**src/rtl/fifo_stream_reader.sv**
```systemverilog
// Read-side consumer for a synchronous FIFO: issues reads and absorbs the 1-cycle
// read latency in a 2-entry in-order buffer, which feeds a valid/ready stream.
module fifo_stream_reader #(
  parameter int DATA_WIDTH = 16,
  parameter int CNT_WIDTH  = 16
) (
  input  logic                  clk,
  input  logic                  rst,
  input  logic                  en,
  input  logic                  fifo_empty,
  input  logic [DATA_WIDTH-1:0] fifo_data_out,
  output logic                  fifo_read_en,
  output logic [DATA_WIDTH-1:0] m_data,
  output logic                  m_valid,
  input  logic                  m_ready,
  output logic [CNT_WIDTH-1:0]  word_cnt,
  output logic                  idle
);

  logic [1:0]            r_occ;
  logic                  r_inflight;
  logic [DATA_WIDTH-1:0] r_head;
  logic [DATA_WIDTH-1:0] r_tail;
  logic [CNT_WIDTH-1:0]  r_word_cnt;

  logic                  w_pop;
  logic                  w_push;
  logic [2:0]            w_level;

  assign w_pop  = m_valid && m_ready;
  assign w_push = r_inflight;

  // Words held plus words already requested, less the one leaving this cycle.
  // Counting the pop lets m_ready open a read slot in the same cycle.
  assign w_level = 3'(r_occ) + 3'(r_inflight) - 3'(w_pop);

  assign fifo_read_en = !rst && en && !fifo_empty && (w_level < 3'd2);
  assign m_valid      = (r_occ != 2'd0);
  assign m_data       = r_head;
  assign word_cnt     = r_word_cnt;
  assign idle         = (r_occ == 2'd0) && !r_inflight && fifo_empty;

  // NOTE: sequential state uses non-blocking assignments so every register
  // samples the pre-edge values regardless of statement order.
  always_ff @(posedge clk) begin
    if (rst) begin
      r_occ      <= 2'd0;
      r_inflight <= 1'b0;
      r_word_cnt <= '0;
      r_head     <= '0;
    end else begin
      r_inflight <= fifo_read_en;
      r_occ      <= r_occ + 2'(w_push) - 2'(w_pop);
      if (w_pop) begin
        r_word_cnt <= r_word_cnt + CNT_WIDTH'(1);
      end
      if (w_pop) begin
        if (r_occ == 2'd2) begin
          r_head <= r_tail;
        end else if (w_push) begin
          r_head <= fifo_data_out;
        end
      end else if (w_push && (r_occ == 2'd0)) begin
        r_head <= fifo_data_out;
      end
`ifndef SYNTHESIS
      assert (!(w_push && !w_pop && (r_occ == 2'd2)))
        else $error("fifo_stream_reader: push into full output buffer");
`endif
    end
  end

  // NOTE: the second buffer slot is only read after it has been written, so it
  // carries no reset; occ alone defines which slots hold live data.
  always_ff @(posedge clk) begin
    if (w_push && (((r_occ == 2'd1) && !w_pop) || ((r_occ == 2'd2) && w_pop))) begin
      r_tail <= fifo_data_out;
    end
  end

endmodule
```
**config.mk**
```make
export PLATFORM = asap7
export DESIGN_NAME = fifo_stream_reader
export DESIGN_NICKNAME = d
export VERILOG_FILES = /design/src/rtl/fifo_stream_reader.sv
export SDC_FILE = /design/constraint.sdc
export NUM_CORES = 1
export LEC_CHECK = 0
export BUFFER_PORTS_ARGS = -buffer_cell BUFx2_ASAP7_75t_R
export CORE_ASPECT_RATIO = 0.7
export CORE_UTILIZATION = 48
export CORNER = TC
export DETAILED_ROUTE_END_ITERATION = 6
export HOLD_SLACK_MARGIN = 5.0
export PLACE_DENSITY = 0.82
export SYNTH_ARGS = -nofsm -noshare
export SYNTH_HDL_FRONTEND = slang
export SYNTH_SLANG_ARGS = --single-unit
```
**constraint.sdc**
```tcl
# times in ps, capacitances in fF
create_clock -name clk -period 450 [get_ports clk]
set_input_delay 135 -clock clk [delete_from_list [all_inputs] [get_ports clk]]
set_output_delay 135 -clock clk [all_outputs]
set_load 10 [all_outputs]
```
==> parameters.txt, run 1 <==
Parameter                              Value

Finish
  Most frequent cells in the layout    BUFx2_ASAP7_75t_R (55), INVx1_ASAP7_75t_R (51), DFFHQNx1_ASAP7_75t_R (51)
  Register cell area after layout    around 15 µm²
  P&R area growth vs syn    13.0%
  Antenna Diode Count    0
  Most common cell after layout, fill and taps aside    BUFx2_ASAP7_75t_R
  Area taken by multi-input logic gates    ~20 µm²
  Final net count    around 350
  Number of fillers in the final layout    416
  Share of layout cells above drive strength 1    a little under two fifths

Die
  X dimension of the die    ~13 µm
  Vertical die dimension    about 9.5 µm
  Total Die Area    between 100 and 150 µm²
  I/O pin cnt    56
  Core Box Area    approximately 80 µm²
  Starting density of the core    between 40% and 50%
  Row count    27

GRT
  Congestion Overflow GR    0
  Total GRT Usage    approximately 7.2%
  Global-route wire length before repair    about 1.2 mm
  Pin count of the biggest net entering global routing    33
  Via count of the first global-routing pass    ~2700

Clocking
  Post-CTS Setup Inserts    0
  Number of H-tree levels    2
  Longest Clk Path Bufs    2
  Insertion delay to the later sink of the worst-skew pair    58 ps
  Clock buffer count from CTS    5
  Count of instances resized after the clock tree is built    0
  # clock sinks    51
  Clock-pin transition on the worst setup and hold timing paths    29 ps
  Number of hold buffers added after CTS    0
  Clock tree from TritonCTS    done
  Master cell of the clock root buffer    BUFx4_ASAP7_75t_R

Setup path
  R2R Setup Slk    ~130 ps
  CP Data Required Time    around 320 ps
  Data arrival time of the worst path    approximately 290 ps
  Critical register-to-register path endpoint    r_tail[0]
  Worst R2R Path Depth    5
  Worst Setup Path Type    in -> out
  Capturing element type of the critical path    primary output
  Max Fanout on Critical Path    10
  Critical Path Source    m_ready
  Critical path endpoint    fifo_read_en
  Crit start category    primary input
  Reg2Reg Launch Point    r_occ[1]

Drt
  Wire length on M2    roughly 280 µm
  Detailed-routed wire length on M4    roughly 54 µm
  Post-DRT Antenna Nets    0
  Final wirelength    ~680 µm
  Routed M3 length    316 µm
  Iteration-0 DRC Markers    97
  Wire per inst    1.76 µm
  Number of detailed-routing iterations run before antenna repair    4
  Detailed-route DRC error count    0
  Avg Vias per Cell    6.74
  Via count    2603

Synthesis
  Distinct cell type count of the synthesized netlist    31
  Post-synthesis cell count    284
  Post-synthesis cell area    39.0 µm²
  Number of register bits inferred by synthesis    51
  Cell types occupying the most area after synthesis    DFFHQNx1_ASAP7_75t_R (38%), AO211x2_ASAP7_75t_R (9.6%), AOI211x1_ASAP7_75t_R (7.2%), OAI21x1_ASAP7_75t_R (7.2%), INVx1_ASAP7_75t_R (5.7%)
  Net Count, Synth    approximately 300
  Post-synthesis average cell area    0.137 µm²
  Top cell type's share of synthesized area    38.1%
  Part of the Yosys area used for sequential elements    38.1%
  Yosys warnings    1
  Yosys top cell by area    DFFHQNx1_ASAP7_75t_R

Timing
  Number of hold-slack violations in the final timing report    0
  Max-slew violation count    0
  Worst-case headroom to the max-slew limit    43.7%
  F_max    about 2300 MHz
  Largest clock skew in the final design    approximately 4.0 ps
  RSZ-0062 raised after global routing    no
  Measured slew at the worst slew-check pin    approximately 180 ps
  Share of the clock period used by the worst path    a little over nine tenths
  Setup Viol. Count Final    0
  Accumulated negative setup slack    0 ps
  Tmin final    426 ps

Worst hold path
  Hold Crit Start    r_tail[5]
  Worst min-delay path class    reg -> reg

Power
  Worst IR drop on VDD    2.81 mV
  Pwr Density    approximately 6700 nW/µm²
  Standby leakage power    37.9 nW
  Total design power    slightly below 0.0003 W

Job
  Max Cap Violations    0

Placed design
  Sum of net half-perimeters after detailed placement    about 490 µm
  Number of input and output port buffers inserted    55
  Gpl congestion    around 0.53

Outcome
  Run status    complete, no violations
==> registers in the layout, summed over array words and instances (netlist names) <==
name        cells
m_data         16
r_inflight      1
word_cnt       16
r_tail         16
r_occ           2
==> logic make-up after synthesis <==
| group | share of synthesized area, % |
|---|---|
| simple gates | 12.1 |
| compound gates | 36.9 |
| xor+xnor | 2.09 |
| flops | 38.1 |
| buf+inv | 10.8 |
==> synthesized netlist by cell type, drive strengths merged <==
library cell	n
AND2	6
AND3	12
AND4	1
AO21	19
AO211	16
AO22	1
AOI21	5
AOI211	16
AOI22	1
BUF	20
DFFHQN	51
INV	54
NAND2	2
NOR2	2
NOR3	2
OA21	4
OA211	18
OAI21	24
OR2	3
OR3	16
OR4	4
OR5	2
XNOR2	5
==> worst max-delay path, stage by stage <==
cell and delay, ps:
BUFx2_ASAP7_75t_R 27, AND2x2_ASAP7_75t_R 28, OA21x2_ASAP7_75t_R 28, OA211x2_ASAP7_75t_R 33, BUFx2_ASAP7_75t_R 37
==> where the power goes <==
| part | total, W | switching [W] | internal, W |
|---|---|---|---|
| clock network | 0.0000696 | 0.0000436 | 0.0000260 |
| logic | 0.0000523 | 0.0000320 | 0.0000203 |
| registers | 0.000174 | 0.0000123 | 0.000162 |
==> metal layers <==
metal	share of wire, %	track usage [%]
M7	0	0
M6	0	0
M5	4.3	2.70
M4	8.0	2.45
M3	47	13.6
M2	41	16.4
==> stage by stage <==
stage	hold slack, ps	util (%)	worst slack [ps]	cell area (µm²)	std cells
global placement	50.2	55.3	26.9	43.3	379
CTS	50.0	56.2	24.3	44.1	386
floorplan	49.2	-	12.6	39.0	284
detailed placement	50.6	55.3	26.0	43.3	379
finish	49.8	56.2	24.0	44.1	386
global route	51.0	56.2	20.2	44.1	386
==> worst min-delay path by stage <==
| stage | end | slack (ps) | depth (start not counted) |
|---|---|---|---|
| floorplan | r_tail[10] | 49 | 1 |
| global route | r_tail[7] | 51 | 1 |
| global placement | r_tail[4] | 50 | 1 |
| CTS | r_tail[15] | 50 | 1 |
| detailed placement | r_tail[15] | 51 | 1 |
| finish | r_tail[5] | 50 | 1 |
==> layout make-up <==
| type | count | share of cell area, % |
|---|---|---|
| clock inverter | 1 | 0.265 |
| sequential | 51 | 33.8 |
| timing repair buffer | 61 | 10.3 |
| clock buffer | 6 | 1.42 |
| inverter | 54 | 5.46 |
| tap | 54 | 3.57 |
| multi-input combinational | 159 | 45.2 |
(Power assumes the default switching activity.)
==> run 2: changes to the inputs <==
--- a/config.mk
+++ b/config.mk
@@ -7,11 +7,12 @@
 export LEC_CHECK = 0
 export BUFFER_PORTS_ARGS = -buffer_cell BUFx2_ASAP7_75t_R
 export CORE_ASPECT_RATIO = 0.7
-export CORE_UTILIZATION = 48
+export CORE_UTILIZATION = 45
 export CORNER = TC
 export DETAILED_ROUTE_END_ITERATION = 6
+export GPL_ROUTABILITY_DRIVEN = 0
 export HOLD_SLACK_MARGIN = 5.0
-export PLACE_DENSITY = 0.82
+export PLACE_DENSITY = 0.78
 export SYNTH_ARGS = -nofsm -noshare
 export SYNTH_HDL_FRONTEND = slang
 export SYNTH_SLANG_ARGS = --single-unit
==> run 2 against run 1 <==
- core utilization is 3.5 points lower
- clock skew is 0.55 ps lower
- design area up 0.26%
- highest routed layer unchanged
- sequential power hardly changed
- critical endpoint unchanged
- critical path type unchanged
- fmax up 0.80%
- hold slack about the same
- largest cell class unchanged
- sequential cell count did not move
- clock power increased by 3.6%
- global-route usage shrank 0.54 points
- die area rose by 5.4%
==> parameters.txt, run 2 (synthesized netlist as in run 1, its figures left out) <==
Parameter                              Value

Outcome
  Run status    complete, no violations

Finish
  Most frequent cells in the layout    BUFx2_ASAP7_75t_R (56), INVx1_ASAP7_75t_R (51), DFFHQNx1_ASAP7_75t_R (51)
  Number of fillers in the final layout    roughly 450
  Layout Utilization    roughly 53%
  Final net count    ~350
  Share of layout cells above drive strength 1    a little under two fifths
  Antenna Diode Count    0
  Register cell area after layout    roughly 15 µm²
  Area taken by multi-input logic gates    between 15 and 20 µm²
  Final instance count without filler cells    389
  Most common cell after layout, fill and taps aside    BUFx2_ASAP7_75t_R
  P&R area growth vs syn    13.3%

Setup path
  R2R Setup Slk    about 130 ps
  Cell-by-cell trace of the critical path    BUFx2 -> AND2x2 -> OA21x2 -> OA211x2 -> BUFx2
  Crit start category    primary input
  Worst R2R Path Depth    5
  Cell repeated most along the worst path    BUFx2_ASAP7_75t_R
  Max incr delay on CP    36 ps
  Reg2Reg Launch Point    r_occ[1]
  CP Data Required Time    315 ps
  Capturing element type of the critical path    primary output
  Worst Setup Path Type    in -> out
  Data arrival time of the worst path    between 200 and 300 ps
  Max Fanout on Critical Path    10
  CP max-delay cell    BUFx2_ASAP7_75t_R
  Cell type group with the largest total delay on the critical path    buffers and inverters
  Critical register-to-register path endpoint    r_tail[0]
  Buf/Inv on CP    2

Clocking
  Post-CTS Setup Inserts    0
  Insertion delay to the later sink of the worst-skew pair    roughly 60 ps
  Master cell of the clock root buffer    BUFx4_ASAP7_75t_R
  Clock tree from TritonCTS    done
  Count of instances resized after the clock tree is built    0
  Clock buffer count from CTS    5
  Longest Clk Path Bufs    2
  Number of H-tree levels    2
  Clock-pin transition on the worst setup and hold timing paths    28 ps
  # clock sinks    between 50 and 60
  Number of hold buffers added after CTS    0

Die
  I/O pin cnt    56
  X dimension of the die    between 10 and 15 µm
  Row count    28
  Total Die Area    129 µm²
  Core Box Area    between 80 and 90 µm²
  Vertical die dimension    about 10 µm
  Starting density of the core    ~47%

GRT
  Most Used Layer, Global Route    M2
  Via count of the first global-routing pass    around 2700
  Global-route wire length before repair    around 1.1 mm
  Congestion Overflow GR    0
  M3 Track Usage GR    12.1%
  Global-route M2 utilization    between 10% and 20%
  Pin count of the biggest net entering global routing    33
  Routing usage on M4    about 2.5%
  Total GRT Usage    ~6.7%

Worst hold path
  Hold Crit Start    r_tail[10]
  WHS Path Cells    1
  End point of the worst hold path    r_tail[10]
  Worst min-delay path class    reg -> reg

Power
  Worst IR drop on VDD    about 3.2 mV
  Total design power    0.000298 W
  Standby leakage power    ~38 nW
  Pwr Density    6750 nW/µm²

Timing
  Max-slew violation count    0
  Largest clock skew in the final design    3.49 ps
  Measured slew at the worst slew-check pin    ~180 ps
  Accumulated negative setup slack    0 ps
  Final worst slack    27.4 ps
  Number of hold-slack violations in the final timing report    0
  F_max    2370 MHz
  Tmin final    423 ps
  Worst-case headroom to the max-slew limit    43.9%
  RSZ-0062 raised after global routing    no
  Share of the clock period used by the worst path    93.9%
  Setup Viol. Count Final    0

Drt
  Final wirelength    roughly 680 µm
  Routed M3 length    between 300 and 400 µm
  Detailed-routed wire length on M4    approximately 48 µm
  Iteration-0 DRC Markers    60
  Number of detailed-routing iterations run before antenna repair    4
  Post-DRT Antenna Nets    0
  Detailed-route DRC error count    0
  Avg Vias per Cell    6.70
  Wire length on M2    between 200 and 300 µm
  Wire per inst    around 1.8 µm
  Via count    between 2000 and 3000

Placed design
  Sum of net half-perimeters after detailed placement    between 400 and 500 µm
  Number of input and output port buffers inserted    55
  Worst-case setup slack after placement    28.0 ps
  Cell total after placement    approximately 380

Job
  Max Cap Violations    0
[run 2: worst max-delay path by stage]
stage / from / to / slack, ps / cells after the start
final: m_ready / fifo_read_en / 27 / 5
after floorplan: m_ready / fifo_read_en / 13 / 6
after CTS: m_ready / fifo_read_en / 27 / 5
after global placement: m_ready / fifo_read_en / 29 / 5
after global routing: m_ready / fifo_read_en / 24 / 5
after detailed placement: m_ready / fifo_read_en / 28 / 5
[run 2: routing by layer]
layer	vias up	share of wire, %
M1	1074	-
M2	1384	43
M3	110	46
M4	39	7.0
M5	0	4.6
M6	0	0
M7	-	0
[run 2: cell type report]
type / instances / share of cell area, %
clock buffers: 7 / 1.58
clock inverters: 1 / 0.231
flip-flops and latches: 51 / 33.7
inverters: 54 / 5.45
repair buffers: 61 / 10.3
well taps: 56 / 3.70
multi-input cells: 159 / 45.1
[run 2: worst reg2reg max path: cells and delay by family, from the launching register on]
family                 cells  stage delay, ps
buffers and inverters      2             124
and+or+nand+nor            1              39
DFF                        1              71
AOI/OAI and AO/OA          2              77
[run 2: metrics by stage]
stage / area, µm² / hold slack, ps
after floorplan: 39.0 / 49.2
after global placement: 43.4 / 50.1
after detailed placement: 43.4 / 50.6
after CTS: 44.2 / 49.9
after global routing: 44.2 / 51.0
final: 44.2 / 49.8
[run 2: where the power goes]
| group | total (W) | switching [W] | internal, W | leakage [nW] |
|---|---|---|---|---|
| registers | 0.000174 | 0.0000122 | 0.000162 | 11.4 |
| clock network | 0.0000721 | 0.0000442 | 0.0000279 | 0.929 |
| logic | 0.0000524 | 0.0000321 | 0.0000203 | 25.6 |
| total | 0.000298 | 0.0000885 | 0.000210 | 37.9 |
==> run 3: changes to the inputs <==
--- a/config.mk
+++ b/config.mk
@@ -12,7 +12,7 @@
 export DETAILED_ROUTE_END_ITERATION = 6
 export GPL_ROUTABILITY_DRIVEN = 0
 export HOLD_SLACK_MARGIN = 5.0
-export PLACE_DENSITY = 0.78
+export PLACE_DENSITY = 0.66
 export SYNTH_ARGS = -nofsm -noshare
 export SYNTH_HDL_FRONTEND = slang
 export SYNTH_SLANG_ARGS = --single-unit
==> run 3 against run 2 <==
- register-to-register slack worse by 3 ps
- global-route usage up 0.075 points
- power up 0.97%
- die area unchanged
- non-clock buffer count up 2
- cell count up 0.51%
- hold slack better by 0.13 ps
- design area up 0.66%
- critical endpoint unchanged
- highest routed layer unchanged
==> parameters.txt, run 3 (synthesized netlist as in run 1, its figures left out) <==
Parameter                              Value

GRT
  Congestion Overflow GR    0
  Total GRT Usage    6.75%
  Global-route wire length before repair    1.17 mm
  Pin count of the biggest net entering global routing    21
  Via count of the first global-routing pass    2598

Timing
  Share of the clock period used by the worst path    about 94%
  Measured slew at the worst slew-check pin    between 150 and 200 ps
  Tmin final    about 420 ps
  Final worst slack    around 27 ps
  Largest clock skew in the final design    3.49 ps
  Max-slew violation count    0
  Accumulated negative setup slack    0 ps
  Worst-case headroom to the max-slew limit    50.6%
  WHS    roughly 50 ps
  F_max    about 2400 MHz
  RSZ-0062 raised after global routing    no
  Number of hold-slack violations in the final timing report    0
  Setup Viol. Count Final    0

Setup path
  Data arrival time of the worst path    approximately 290 ps
  CP Data Required Time    315 ps
  Reg2Reg Launch Point    r_occ[1]
  Capturing element type of the critical path    primary output
  Max incr delay on CP    36 ps
  Worst Setup Path Type    in -> out
  Crit start category    primary input
  Cell-by-cell trace of the critical path    BUFx2 -> AND2x2 -> OA21x2 -> OA211x2 -> BUFx2
  Cell repeated most along the worst path    BUFx2_ASAP7_75t_R
  Max Fanout on Critical Path    10
  CP max-delay cell    BUFx2_ASAP7_75t_R
  Critical Path Source    m_ready

Placed design
  Worst-case setup slack after placement    ~28 ps
  Post-DP Area    43.6 µm²
  Sum of net half-perimeters after detailed placement    502 µm
  Number of input and output port buffers inserted    55

Drt
  Final wirelength    694 µm
  Number of detailed-routing iterations run before antenna repair    2
  Post-DRT Antenna Nets    0
  Detailed-routed wire length on M4    about 44 µm
  Avg Vias per Cell    between 6 and 7
  Wire length on M2    332 µm
  Wire per inst    1.77 µm
  Via count    between 2000 and 3000
  Routed M3 length    around 290 µm
  Detailed-route DRC error count    0
  Iteration-0 DRC Markers    58

Outcome
  Run status    complete, no violations

Finish
  P&R area growth vs syn    14.0%
  Share of layout cells above drive strength 1    between 30% and 40%
  Number of fillers in the final layout    around 490
  Area taken by multi-input logic gates    between 15 and 20 µm²
  Final net count    between 300 and 400
  Most common cell after layout, fill and taps aside    BUFx2_ASAP7_75t_R
  Post-Layout Inst Area    44.5 µm²
  Antenna Diode Count    0
  Register cell area after layout    ~15 µm²
  Most frequent cells in the layout    BUFx2_ASAP7_75t_R (57), INVx1_ASAP7_75t_R (51), DFFHQNx1_ASAP7_75t_R (51)

Clocking
  Number of hold buffers added after CTS    0
  Master cell of the clock root buffer    BUFx4_ASAP7_75t_R
  Number of H-tree levels    2
  Longest Clk Path Bufs    2
  Clock tree from TritonCTS    done
  Clock-pin transition on the worst setup and hold timing paths    approximately 27 ps
  Clock buffer count from CTS    5
  # clock sinks    between 50 and 60
  Post-CTS Setup Inserts    0
  Insertion delay to the later sink of the worst-skew pair    around 58 ps
  Count of instances resized after the clock tree is built    0

Worst hold path
  Worst min-delay path class    reg -> reg
  Hold Crit Start    r_tail[8]

Die
  X dimension of the die    13.1 µm
  Starting density of the core    between 40% and 50%
  Total Die Area    between 100 and 150 µm²
  Core Box Area    83.7 µm²
  I/O pin cnt    between 50 and 60
  Vertical die dimension    about 9.8 µm
  Row count    28

Power
  Total design power    about 0.00030 W
  Worst IR drop on VDD    3.13 mV
  Standby leakage power    38.6 nW
  Pwr Density    between 6000 and 7000 nW/µm²

Job
  Max Cap Violations    0
run 3: area by class of cell:
| class | count | area share, % |
|---|---|---|
| well taps | 56 | 3.67 |
| flip-flops and latches | 51 | 33.4 |
| inverters | 54 | 5.41 |
| multi-input cells | 159 | 44.8 |
| clock buffers | 8 | 1.93 |
| repair buffers | 63 | 10.7 |
run 3: routing by layer:
| layer | vias up | track usage [%] | share of wire, % |
|---|---|---|---|
| M7 | - | 0 | 0 |
| M6 | 0 | 0 | 0 |
| M5 | 0 | 1.86 | 3.5 |
| M4 | 36 | 2.36 | 6.3 |
| M3 | 109 | 11.7 | 42 |
| M2 | 1359 | 17.1 | 48 |
| M1 | 1077 | - | - |
run 3: final timing paths:
path,depth (start not counted),to,slack [ps]
worst max-delay path,5,fifo_read_en,27
worst min-delay path,1,r_tail[8],50
worst max register to register,5,r_tail[0],127
worst min register to register,1,r_tail[8],50
run 3: power breakdown:
part	switching (W)	internal (W)
combinational	0.0000321	0.0000204
sequential	0.0000122	0.000162
clock	0.0000409	0.0000339
total	0.0000852	0.000216
run 3: stage by stage:
| step | util [%] | cells |
|---|---|---|
| after floorplan | - | 284 |
| after global placement | 52.1 | 383 |
| after detailed placement | 52.1 | 383 |
| after CTS | 53.1 | 391 |
| after global routing | 53.1 | 391 |
| final | 53.1 | 391 |
run 3: worst max-delay path: cells and delay by family:
family	cells	cell delay [ps]
buffers and inverters	2	63
and+or+nand+nor	1	28
AOI/OAI and AO/OA	2	60
